## src/rtl/mkio_rt_tx_if.sv

```systemverilog
// MKIO RT transmit-path bus bundle: command in, encoder handshake out,
// RT memory read port. The RT block uses the slave view, the surrounding
// decoder/encoder/memory environment uses the master view.
interface mkio_rt_tx_if;
    logic        start;
    logic [15:0] rx_data;
    logic        p_error;
    logic [15:0] tx_data;
    logic        tx_cd;
    logic        tx_ready;
    logic        tx_busy;
    logic [4:0]  addr_rd;
    logic        rd_en;
    logic [15:0] mem_data;
    logic        busy;

    modport slave (
        input  start, rx_data, p_error, tx_busy, mem_data,
        output tx_data, tx_cd, tx_ready, addr_rd, rd_en, busy
    );

    modport master (
        output start, rx_data, p_error, tx_busy, mem_data,
        input  tx_data, tx_cd, tx_ready, addr_rd, rd_en, busy
    );
endinterface

```

## src/rtl/mkio_rt_tx.sv

```systemverilog
// MKIO (MIL-STD-1553) remote terminal transmit path.
// On a transmit command addressed to this RT it sends the status word and
// then N data words read from RT memory, one word per encoder handshake.
// Optional build macro: MKIO_TX_RESP_DELAY_EN inserts RESP_DELAY idle
// cycles between command decode and status word load.
module mkio_rt_tx #(
    parameter logic [4:0] ADDRESS    = 5'd1,
    parameter int         RESP_DELAY = 8
) (
    input logic         clk,
    input logic         reset,
    mkio_rt_tx_if.slave bus
);

    typedef enum logic [3:0] {
        IDLE,
        DECODE,
`ifdef MKIO_TX_RESP_DELAY_EN
        DELAY,
`endif
        LOAD_SW,
        PULSE,
        GUARD,
        WAIT_TX,
        RD_MEM,
        LOAD_DW
    } state_t;

    state_t      state;
    logic        cmd_ok;
    logic        me;
    logic [5:0]  n_words;
    logic [5:0]  word_cnt;
`ifdef MKIO_TX_RESP_DELAY_EN
    logic [7:0]  dly_cnt;
`endif

    logic        cmd_match;
    logic [5:0]  cmd_words;

    // Command field decode; a zero word count field means 32 words.
    assign cmd_match = (bus.rx_data[15:11] == ADDRESS) && bus.rx_data[10];
    assign cmd_words = (bus.rx_data[4:0] == 5'd0) ? 6'd32 : {1'b0, bus.rx_data[4:0]};

    // Response sequencer; a start pulse in any state restarts the response.
    always_ff @(posedge clk or posedge reset) begin
        if (reset) begin
            state        <= IDLE;
            cmd_ok       <= 1'b0;
            me           <= 1'b0;
            n_words      <= 6'd0;
            word_cnt     <= 6'd0;
            bus.tx_data  <= 16'd0;
            bus.tx_cd    <= 1'b0;
            bus.tx_ready <= 1'b0;
            bus.addr_rd  <= 5'd0;
            bus.rd_en    <= 1'b0;
            bus.busy     <= 1'b0;
`ifdef MKIO_TX_RESP_DELAY_EN
            dly_cnt      <= 8'd0;
`endif
        end else if (bus.start) begin
            state        <= DECODE;
            cmd_ok       <= cmd_match;
            me           <= bus.p_error;
            n_words      <= cmd_words;
            word_cnt     <= 6'd0;
            bus.tx_ready <= 1'b0;
            bus.rd_en    <= 1'b0;
            bus.busy     <= cmd_match;
        end else begin
            case (state)
                IDLE: begin
                    bus.tx_ready <= 1'b0;
                    bus.rd_en    <= 1'b0;
                end
                DECODE: begin
                    if (!cmd_ok) begin
                        state    <= IDLE;
                        bus.busy <= 1'b0;
                    end else begin
`ifdef MKIO_TX_RESP_DELAY_EN
                        if (RESP_DELAY == 0) begin
                            state <= LOAD_SW;
                        end else begin
                            dly_cnt <= 8'd0;
                            state   <= DELAY;
                        end
`else
                        state <= LOAD_SW;
`endif
                    end
                end
`ifdef MKIO_TX_RESP_DELAY_EN
                DELAY: begin
                    if (dly_cnt == 8'(RESP_DELAY - 1)) begin
                        state <= LOAD_SW;
                    end else begin
                        dly_cnt <= dly_cnt + 8'd1;
                    end
                end
`endif
                LOAD_SW: begin
                    bus.tx_data  <= {ADDRESS, me, 10'd0};
                    bus.tx_cd    <= 1'b0;
                    bus.tx_ready <= 1'b1;
                    state        <= PULSE;
                end
                PULSE: begin
                    bus.tx_ready <= 1'b0;
                    state        <= GUARD;
                end
                GUARD: begin
                    state <= WAIT_TX;
                end
                WAIT_TX: begin
                    if (!bus.tx_busy) begin
                        if (me || (word_cnt == n_words)) begin
                            state    <= IDLE;
                            bus.busy <= 1'b0;
                        end else begin
                            bus.rd_en   <= 1'b1;
                            bus.addr_rd <= word_cnt[4:0];
                            state       <= RD_MEM;
                        end
                    end
                end
                RD_MEM: begin
                    bus.rd_en <= 1'b0;
                    state     <= LOAD_DW;
                end
                LOAD_DW: begin
                    bus.tx_data  <= bus.mem_data;
                    bus.tx_cd    <= 1'b1;
                    bus.tx_ready <= 1'b1;
                    word_cnt     <= word_cnt + 6'd1;
                    state        <= PULSE;
                end
                default: begin
                    state        <= IDLE;
                    bus.tx_ready <= 1'b0;
                    bus.rd_en    <= 1'b0;
                    bus.busy     <= 1'b0;
                end
            endcase
        end
    end

endmodule

```

## src/flat_wrapper.sv

```systemverilog
// flat-port wrapper written by rule: the top's interface ports become plain ports
module mkio_rt_tx_flat 
#(
    parameter logic [4:0] ADDRESS    = 5'd1,
    parameter int         RESP_DELAY = 8
)
  (clk, reset, bus_start, bus_rx_data, bus_p_error, bus_tx_busy, bus_mem_data, bus_tx_data, bus_tx_cd, bus_tx_ready, bus_addr_rd, bus_rd_en, bus_busy);
  mkio_rt_tx_if bus_i ();
  input logic clk;
  input logic reset;
  input wire logic [$bits(bus_i.start)-1:0] bus_start;
  input wire logic [$bits(bus_i.rx_data)-1:0] bus_rx_data;
  input wire logic [$bits(bus_i.p_error)-1:0] bus_p_error;
  input wire logic [$bits(bus_i.tx_busy)-1:0] bus_tx_busy;
  input wire logic [$bits(bus_i.mem_data)-1:0] bus_mem_data;
  output wire logic [$bits(bus_i.tx_data)-1:0] bus_tx_data;
  output wire logic [$bits(bus_i.tx_cd)-1:0] bus_tx_cd;
  output wire logic [$bits(bus_i.tx_ready)-1:0] bus_tx_ready;
  output wire logic [$bits(bus_i.addr_rd)-1:0] bus_addr_rd;
  output wire logic [$bits(bus_i.rd_en)-1:0] bus_rd_en;
  output wire logic [$bits(bus_i.busy)-1:0] bus_busy;
  assign bus_i.start = bus_start;
  assign bus_i.rx_data = bus_rx_data;
  assign bus_i.p_error = bus_p_error;
  assign bus_i.tx_busy = bus_tx_busy;
  assign bus_i.mem_data = bus_mem_data;
  assign bus_tx_data = bus_i.tx_data;
  assign bus_tx_cd = bus_i.tx_cd;
  assign bus_tx_ready = bus_i.tx_ready;
  assign bus_addr_rd = bus_i.addr_rd;
  assign bus_rd_en = bus_i.rd_en;
  assign bus_busy = bus_i.busy;
  mkio_rt_tx #(.ADDRESS(ADDRESS), .RESP_DELAY(RESP_DELAY)) u_core (.clk(clk), .reset(reset), .bus(bus_i));
endmodule
```

## config.mk

```make
export PLATFORM = ihp-sg13g2
export DESIGN_NAME = mkio_rt_tx_flat
export DESIGN_NICKNAME = d
export VERILOG_FILES = /design/src/rtl/mkio_rt_tx_if.sv /design/src/rtl/mkio_rt_tx.sv /design/src/flat_wrapper.sv
export SDC_FILE = /design/constraint.sdc
export NUM_CORES = 1
export LEC_CHECK = 0
export BUFFER_PORTS_ARGS = -buffer_cell sg13g2_buf_2
export CAP_MARGIN = 40
export CORE_MARGIN = 20
export CORE_UTILIZATION = 56
export DETAILED_ROUTE_END_ITERATION = 10
export HOLD_SLACK_MARGIN = 0.02
export PLACE_DENSITY = 0.93
export SKIP_LAST_GASP = 1
export SYNTH_ARGS = -nofsm -noshare
export SYNTH_HDL_FRONTEND = slang
export SYNTH_SLANG_ARGS = --single-unit
```

## constraint.sdc

```tcl
create_clock -name clk -period 1.8 [get_ports clk]
set_input_delay 0.36 -clock clk [delete_from_list [all_inputs] [get_ports clk]]
set_output_delay 0.36 -clock clk [all_outputs]
set_load 0.02 [all_outputs]
```

; Word-level counts from Yosys, hierarchy flattened
; Cells that the tools add are included.
[word_totals]
register_bits = 43
input_bits = 37
output_inout_bits = 25
wordCells = 68
[classes]
add_sub_neg = 1
eq_ne = 17
muxes = 21
n_bitwise = 3
n_reduce_logical = 15
[ops]
columns = op, n
row1 = $pmux 16 s2, 1
row2 = $pmux 4 s7, 1
row3 = $mux 6, 3
row4 = $eq 4x3->1 const B, 4
row5 = $ne 3x3->1 const B, 3
row6 = $eq 4x2->1 const B, 2
row7 = $mux 1, 8
row8 = $mux 4, 2
row9 = $reduce_and 4->1, 2
row10 = $add 6x1->6 const B, 1
row11 = $eq 6x6->1, 1
row12 = $ne 2x1->1 const B, 3
row13 = $pmux 1 s2, 3
row14 = $reduce_or 6->1, 1
row15 = $eq 5x1->1 const B, 1
row16 = $logic_not 5->1, 1
row17 = $reduce_or 5->1, 1
row18 = $eq 4x1->1 const B, 1
row19 = $logic_not 4->1, 1
row20 = $reduce_and 2->1, 2
row21 = $reduce_bool 2->1, 2
row22 = $reduce_or 4->1, 1
row23 = $mux 3, 1
row24 = $ne 3x2->1 const B, 1
row25 = 8 further kinds, 10

; Logic depth before layout (Yosys ltp)
; Gate-level depths: netlist of the first run.
[depth]
depth_word = 6
mapped_depth = 7
depth_no_buf = 4

; Least setup slack after synthesis of the first run
; No wires, ideal clock.
[synth_path]
path_type = input -> register
startpoint = input port bus_start
endpoint = register u_core.bus.addr_rd[0] (netlist name)
setup_time_ps = 122
arrival_ps = 878
required_ps = 1678
slack_ps = 800
stages = 4
n_path_buf = 0
path_cell_list = nor2_1 -> nand4_1 -> a21oi_2 -> mux2_1
[synth_via]
elab_chain_len = 2
[synth_rtl]
columns = item, line
row1 = "start, declared", flat_wrapper.sv:11  ; input wire logic [$bits(bus_i.start)-1:0] bus_start;
row2 = $not 1->1 (no source line), --
row3 = $reduce_and 4->1 (no source line), --
; Every way passes these cells.
; A chain may end at the register's enable or synchronous reset.

; Worst setup path in the final report of the first run
[layout_path]
startpoint = register u_core.state[0]
endpoint = register u_core.bus.addr_rd[4] (netlist name)
[layout_via]
elab_chain_len = 2
[layout_rtl]
columns = item, line
row1 = "start, declared", mkio_rt_tx.sv:29  ; state_t state;
row2 = "start signal, assigned", mkio_rt_tx.sv:48  ; state <= IDLE;
row3 = "start signal, assigned", mkio_rt_tx.sv:63  ; state <= DECODE;
row4 = "start signal, assigned", mkio_rt_tx.sv:79  ; state <= IDLE;
row5 = $eq 4x3->1, mkio_rt_tx.sv:72  ; case (state)
row6 = $reduce_and 4->1 (no source line), --
; Every way passes these cells.

==> impl_metrics.ini, run 1 <==
[floorplanning]
fp.coreArea_um2 = 5950
die_h_um = 119
start_util_pct = 59.1
die-area_um2 = 14200
die_w_um = 119
rows = 20
taps = 0
ios = 62

[detailed_routing]
wirelength_mm = 6.40
wl_metal4_um = 95
routed-wl-metal3_mm = 3.06
vias_per_cell = 5.63
first_iter_violations = 85
drt-pass1-iter-count = 4
vias = 1441
post_drt_wl_per_cell_um = 25.0
highest_layer = Metal4
remaining_drc_errors = 0
ant_nets = 0
wl_metal2_mm = 3.25

[cells_and_area]
final_cell_count_no_fill = 256
syn_to_final_growth_pct = 18.8
mostFrequentLayoutCell = buf_2
final_cell_mix = buf_2, dfrbpq_1, inv_1
diodes = 0
drive_gt1_share_pct = 27.3
final_nets = 289

[yosys]
yosys_warnings = 1
syn_nets = 213
syn_area_per_cell_um2 = 20.0
synthCells = 176
synth_cell_types = 31
ys.flop_type = dfrbpq_1
ys_seq_elements = 42
synth_seq_area_share_pct = 58.5
netlist_area_um2 = 3520

[worst_setup_path]
path_delay_family = simple AND/OR/NAND/NOR gates
start_kind = flop
crit_slowest_cell = a21oi_2
critical_path_arrival_ns = 1.39
cp.required_ns = 1.91
criticalPathCategory = flop to flop
slowest_delay_ns = 0.21
worstPathMaxFanout = 7
crit_buf_inv = 1
endpoint_kind = flop
r2r_setup_slack_ns = 0.52
cp_cell_sequence = buf_1, nor2b_2, nand4_1, a21oi_2, mux2_1

[timing]
fmax_mhz = 782
hold_viol_final = 0
slew_headroom_pct = 90.8
setup_tns_ns = 0
rsz0062_at_grt = false
drv_fanout = 0
setup_viol = 0
post-route-period-util_pct = 71.0
min_period_ns = 1.28
worst_pin_slew_ns = 0.231
clock_skew_ns = 0.00297
finalMaxSlewViolations = 0

[global_routing]
grt_pass1_wl_mm = 10.1
grt_overflow_total = 0
antenna_found_initial = 0
grt_usage_pct = 6.52
grt_max_degree = 9
grt_pass1_vias = 1564

[clocking]
clk_pin_slew_worst_paths_ns = 0.04
htreeDepth = 3
cts_made_buffers = 9
cts-root-buf = buf_4
clock_sinks = 42
clkLatencyLatePin_ns = 0.22
cts_hold_buf = 0
cts.path.max_buffers = 2
postCtsResizedCells = 0
postCtsSetupRepairBufs = 0
cts_tree = built

[placement]
portBuffers = 56
place_congestion = 0.533
dpl.cell_count = 241
dp.final_hpwl_mm = 5.12

[run_status]
status = finished, final reports clean

[power_and_ir_drop]
p_leak_nw = 135
p_per_area_nw_per_um2 = 458
max-vdd-ir-drop_v = 0.00399

[run]
drv_cap = 0

[hold_path]
min_path_type = primary input to flop
## through the flow
step	hold slack (ns)	power (mW)	worst slack, ns	area (um2)	util (%)
floorplan	0.301	1.45	0.500	3520	-
global placement	0.292	1.52	0.560	4020	67.5
detailed placement	0.301	1.53	0.513	4020	67.5
CTS	0.282	1.93	0.535	4180	70.2
global route	0.279	1.98	0.455	4180	70.2
finish	0.290	1.91	0.521	4180	70.2
## layer usage
layer / vias to the layer above / GRT usage (%)
Metal1: 790 / -
Metal2: 629 / 16.1
Metal3: 22 / 10.6
Metal4: 0 / 0
Metal5: - / 0
## cells by family (layout without fill, tap and decap cells)
logic type / count (synthesis) / count (layout) / synth area share, %
mux: 13 / 13 / 6.71
simple gates: 47 / 47 / 12.5
buf+inv: 30 / 110 / 7.28
compound gates: 30 / 30 / 9.17
flops: 42 / 42 / 58.5
xor+xnor: 14 / 14 / 5.78
## power by group
group / switching [mW] / internal, mW
Combinational: 0.0900 / 0.0778
Clock: 0.206 / 0.194
Sequential: 0.0219 / 1.32
## layout make-up
class | instances | area [um2]
clock buffer | 9 | 131
sequential | 42 | 2060
inverter | 21 | 114
clock inverter | 6 | 32.7
multi-input combinational | 104 | 1200
timing repair buffer | 74 | 640
fill | 281 | 1770
## cells in the mapped netlist, types with 2 or more instances
master | instances | area share, %
nand2_1 | 7 | 1.4
xor2_1 | 12 | 5.0
nor4_1 | 2 | 0.62
dfrbpq_1 | 42 | 59
buf_8 | 4 | 2.7
a21oi_1 | 3 | 0.77
buf_2 | 2 | 0.52
nor2b_1 | 2 | 0.52
nand3_1 | 5 | 1.3
buf_1 | 2 | 0.41
o21ai_1 | 6 | 1.5
a22oi_1 | 15 | 4.6
nor2_1 | 10 | 2.1
nand4_1 | 3 | 0.93
inv_1 | 21 | 3.3
a21o_1 | 5 | 1.8
nor3_1 | 4 | 1.0
mux2_1 | 13 | 6.7
xnor2_1 | 2 | 0.83
nand2b_1 | 5 | 1.3
## final timing paths
check	from	endpoint	cells after the start
worst min-delay path	bus_start	u_core.bus.tx_ready	2
min in group asynchronous	reset	u_core.bus.addr_rd[1]	2
max in group asynchronous	reset	u_core.word_cnt[5]	4
worst min register to register	u_core.bus.addr_rd[1]	u_core.bus.addr_rd[1]	1
worst max-delay path	u_core.state[0]	u_core.bus.addr_rd[4]	5
worst max register to register	u_core.state[0]	u_core.bus.addr_rd[4]	5
## sequential cells by signal, indices dropped and copies added (netlist names)
name,cells
u_core.bus.tx_data,16
u_core.n_words,6
u_core.word_cnt,6
u_core.bus.addr_rd,5
u_core.state,3
u_core.bus.busy,1
u_core.bus.rd_en,1
u_core.bus.tx_cd,1
u_core.bus.tx_ready,1
u_core.cmd_ok,1
u_core.me,1
Note: power is estimated with default switching activity, not from simulation.
==> run 2, diff against run 1 <==
Settings changed: CORE_UTILIZATION 56 to 52, PLACE_DENSITY 0.93 to 0.87.
Clock period 1.8 ns to 1.3 ns, I/O delays scaled along.
==> run 2 against run 1 <==
Compared with the run above: global-route usage down 0.63 points; clock power up 37%; critical path depth up 2; routed wire length down 3.3%; maximum frequency up 11%; critical path type unchanged.
==> impl_metrics.ini, run 2 (same netlist as run 1, synthesis figures left out) <==
[cells_and_area]
final_cell_mix = buf_2, dfrbpq_1, inv_1
top_regs = u_core.bus.tx_data (16), u_core.n_words (6), u_core.word_cnt (6)
diodes = 0
largest_register = u_core.bus.tx_data
largest_reg_flops = 16
drive_gt1_share_pct = 29.3
num-fill-cells = 319
mostFrequentLayoutCell = buf_2
final_nets = 289
syn_to_final_growth_pct = 19.7

[global_routing]
grt_usage_pct = 5.89
grt_max_degree = 9
grt_pass1_wl_mm = 9.40
grt_overflow_total = 0
antenna_found_initial = 0
grt_pass1_vias = 1515

[worst_setup_path]
slowest_delay_ns = 0.26
endpoint_kind = flop
start_kind = flop
r2r_end = u_core.bus.tx_data[15]
cp.required_ns = 1.41
critical_path_arrival_ns = 1.26
path_delay_family = buffers and inverters
r2r_start = u_core.state[0]
crit_top_cell = buf_1
criticalPathCategory = flop to flop
worstPathMaxFanout = 8
crit_buf_inv = 4
crit_slowest_cell = dfrbpq_1
r2r.worst_path.cells = 7
path_depth = 7
cp_cell_sequence = buf_1, xnor2_1, nand3_1, buf_2, buf_1, a22oi_1, inv_1
r2r_setup_slack_ns = 0.15

[timing]
min_period_ns = 1.15
drv_fanout = 0
hold_viol_final = 0
finalMaxSlewViolations = 0
post-route-period-util_pct = 88.5
worst_pin_slew_ns = 0.265
slew_headroom_pct = 89.4
fmax_mhz = 870
worst_slack_ns = 0.150
setup_viol = 0
setup_tns_ns = 0
hold_ws_ns = 0.205
rsz0062_at_grt = false
clock_skew_ns = 0.00380

[detailed_routing]
post_drt_wl_per_cell_um = 24.2
wirelength_mm = 6.20
drt-pass1-iter-count = 4
ant_nets = 0
first_iter_violations = 40
wl_metal4_um = 64
vias = 1409
wl_metal2_mm = 3.11
remaining_drc_errors = 0
vias_per_cell = 5.50
routed-wl-metal3_mm = 3.02

[floorplanning]
rows = 21
die_h_um = 122
fp.coreArea_um2 = 6480
taps = 0
ios = 62
start_util_pct = 54.3
die_w_um = 122
die-area_um2 = 14900

[clocking]
cts_hold_buf = 0
cts_made_buffers = 9
clock_sinks = 42
cts-root-buf = buf_4
clk_pin_slew_worst_paths_ns = 0.04
postCtsResizedCells = 0
cts_tree = built
cts.path.max_buffers = 2
clkLatencyLatePin_ns = 0.23
htreeDepth = 3
postCtsSetupRepairBufs = 0

[placement]
post-place-ws_ns = 0.152
dp.final_hpwl_mm = 4.92
place_congestion = 0.519
portBuffers = 56

[power_and_ir_drop]
max-vdd-ir-drop_v = 0.00300
fin_total_pwr_mw = 2.64
p_per_area_nw_per_um2 = 629
p_leak_nw = 169

[run_status]
status = finished, final reports clean

[hold_path]
min_to = u_core.bus.tx_data[11]
holdPathStages = 3
min_path_type = primary input to flop
min_from = bus_mem_data[11]

[run]
drv_cap = 0
## run 2: changes by cell type in the layout (fill, tap and decap cells not counted)
cell and delta:
buf_4 +1, buf_2 +3, buf_8 +1, buf_1 -5
## run 2: worst max path at each step
stage / start / end
2_1_floorplan: reset / u_core.bus.addr_rd[0]
3_3_place_gp: u_core.state[0] / u_core.bus.tx_data[6]
3_5_place_dp: u_core.state[0] / u_core.bus.tx_data[15]
4_1_cts: u_core.state[0] / u_core.bus.tx_data[15]
5_1_grt: u_core.state[0] / u_core.bus.tx_data[15]
6_report: u_core.state[0] / u_core.bus.tx_data[15]
## run 2: stage by stage
step,instances,utilization [%],instance area [um2]
final,256,65.0,4210
after global routing,256,65.0,4210
after CTS,256,65.0,4210
after detailed placement,241,62.4,4040
after global placement,241,62.4,4040
after floorplan,176,-,3520
## run 2: metal layers
layer / track usage, % / vias to the layer above / share of wire, %
Metal4: 0 / 0 / 1.0
Metal3: 9.48 / 11 / 49
Metal5: 0 / - / 0
Metal2: 14.7 / 611 / 50
Metal1: - / 787 / -
## run 2: power breakdown
group / internal [mW] / switching (mW)
sequential: 1.83 / 0.0297
combinational: 0.111 / 0.120
clock: 0.268 / 0.281
## run 2: area by class of cell
cell class | count | area (um2) | area share, %
sequential | 42 | 2060 | 48.9
multi-input combinational | 104 | 1200 | 28.6
timing repair buffer | 74 | 670 | 15.9
clock buffer | 9 | 131 | 3.10
inverter | 21 | 114 | 2.72
clock inverter | 6 | 32.7 | 0.776
## run 2: worst register-to-register path, stage delays in order (launching register included)
cell      delay (ns)
dfrbpq_1        0.26
buf_1           0.12
xnor2_1         0.11
nand3_1         0.10
buf_2           0.12
buf_1           0.15
a22oi_1         0.12
inv_1           0.05
==> run 3, diff against run 2 <==
--- a/config.mk
+++ b/config.mk
@@ -7,5 +7,5 @@
 export LEC_CHECK = 0
 export BUFFER_PORTS_ARGS = -buffer_cell sg13g2_buf_2
-export CAP_MARGIN = 40
+export CAP_MARGIN = 5
 export CORE_MARGIN = 20
 export CORE_UTILIZATION = 52
==> constraint.sdc (replaced) <==
create_clock -name clk -period 1.3 [get_ports clk]
set_input_delay 0.065 -clock clk [delete_from_list [all_inputs] [get_ports clk]]
set_output_delay 0.065 -clock clk [all_outputs]
set_load 0.02 [all_outputs]
==> run 3 against run 2 <==
Compared with the run above: hold slack worse by 0.17 ns; clock power grew 3%; clock-buffer cell count unchanged; largest power group unchanged; largest cell class unchanged; sequential power hardly changed.
==> impl_metrics.ini, run 3 (same netlist as run 1, synthesis figures left out) <==
[worst_setup_path]
r2r.worst_path.cells = 6
start_kind = flop
worstPathMaxFanout = 8
r2r_setup_slack_ns = 0.15
endpoint_kind = flop
cp.required_ns = 1.42
criticalPathCategory = flop to flop
critical_path_arrival_ns = 1.27
r2r_start = u_core.state[0]
r2r_end = u_core.bus.tx_data[6]

[power_and_ir_drop]
p_leak_nw = 155
p_per_area_nw_per_um2 = 600
max-vdd-ir-drop_v = 0.00293

[hold_path]
min_path_type = primary input to flop
holdPathStages = 2
min_from = bus_rx_data[4]
min_to = u_core.n_words[4]

[run]
drv_cap = 0

[timing]
hold_viol_final = 0
setup_tns_ns = 0
finalMaxSlewViolations = 0
slew_headroom_pct = 90.5
fmax_mhz = 869
drv_fanout = 0
rsz0062_at_grt = false
setup_viol = 0
post-route-period-util_pct = 88.5
clock_skew_ns = 0.00457
min_period_ns = 1.15
worst_pin_slew_ns = 0.239

[placement]
place_congestion = 0.522
portBuffers = 56
dp.final_hpwl_mm = 5.10
placed_area_um2 = 4060

[run_status]
status = finished, final reports clean

[clocking]
cts_made_buffers = 9
cts.path.max_buffers = 2
clock_sinks = 42
postCtsSetupRepairBufs = 0
cts_tree = built
clk_pin_slew_worst_paths_ns = 0.05
cts-root-buf = buf_4
htreeDepth = 3
postCtsResizedCells = 0
clkLatencyLatePin_ns = 0.23

[floorplanning]
rows = 21
die-area_um2 = 14900
taps = 0
die_h_um = 122
start_util_pct = 54.3
die_w_um = 122
ios = 62
fp.coreArea_um2 = 6480

[detailed_routing]
wl_metal2_mm = 3.66
vias = 1554
drt-pass1-iter-count = 4
remaining_drc_errors = 0
vias_per_cell = 5.59
wl_metal4_um = 147
first_iter_violations = 42
routed-wl-metal3_mm = 3.28
highest_layer = Metal4
wirelength_mm = 7.08
ant_nets = 0
post_drt_wl_per_cell_um = 25.5

[cells_and_area]
mostFrequentLayoutCell = buf_2
top_regs = u_core.bus.tx_data (16), u_core.n_words (6), u_core.word_cnt (6)
diodes = 0
final_nets = 311
final_cell_mix = buf_2, dfrbpq_1, inv_1
fin_area_um2 = 4500
largest_reg_flops = 16
largest_register = u_core.bus.tx_data
final_util_pct = 69.4
drive_gt1_share_pct = 25.9
syn_to_final_growth_pct = 27.9

[global_routing]
grt_pass1_wl_mm = 10.5
grt_usage_pct = 6.64
grt_max_degree = 9
grt_pass1_vias = 1585
antenna_found_initial = 0
grt_overflow_total = 0
## run 3: area by class of cell
| type | instances | area, um2 |
|---|---|---|
| Multi-Input combinational cell | 104 | 1200 |
| Timing Repair Buffer | 96 | 958 |
| Fill cell | 296 | 1980 |
| Clock buffer | 9 | 131 |
| Clock inverter | 6 | 32.7 |
| Inverter | 21 | 114 |
| Sequential cell | 42 | 2060 |
## run 3: layer usage
| layer | vias up | global-route usage [%] |
|---|---|---|
| Metal5 | - | 0 |
| Metal4 | 0 | 0 |
| Metal3 | 22 | 10.6 |
| Metal2 | 698 | 16.7 |
| Metal1 | 834 | - |
## run 3: worst max path at each step
stage          depth (start not counted)                     end       startpoint
2_1_floorplan                          1   u_core.bus.addr_rd[0]            reset
3_3_place_gp                           6  u_core.bus.tx_data[15]  u_core.state[0]
3_5_place_dp                           6   u_core.bus.tx_data[6]  u_core.state[0]
4_1_cts                                6   u_core.bus.tx_data[6]  u_core.state[0]
5_1_grt                                6  u_core.bus.tx_data[15]  u_core.state[0]
6_report                               6   u_core.bus.tx_data[6]  u_core.state[0]
## run 3: critical path, stage by stage (launching register included)
cell,delay [ns]
dfrbpq_1,0.23
buf_1,0.16
xnor2_1,0.14
nand3_1,0.16
buf_1,0.18
a22oi_1,0.12
inv_1,0.05
## run 3: power breakdown
part           internal, mW  switching (mW)
logic                 0.137           0.128
registers              1.83          0.0322
clock network         0.268           0.297
total                  2.24           0.457
## run 3: stage by stage
stage               power, mW  hold WS, ns  worst slack (ns)  instances
floorplan                2.01        0.162             0.295        176
global placement         2.11        0.230             0.237        246
CTS                      2.71       0.0211             0.152        276
global route             2.80       0.0206            0.0292        278
finish                   2.70       0.0341             0.149        278
detailed placement       2.12        0.246             0.166        246
## run 3: timing repair
action                                  in CTS  in global routing
endpoints found under the setup margin       0                  0
hold buffers                                15                  2
endpoints found under the hold margin       15                  2
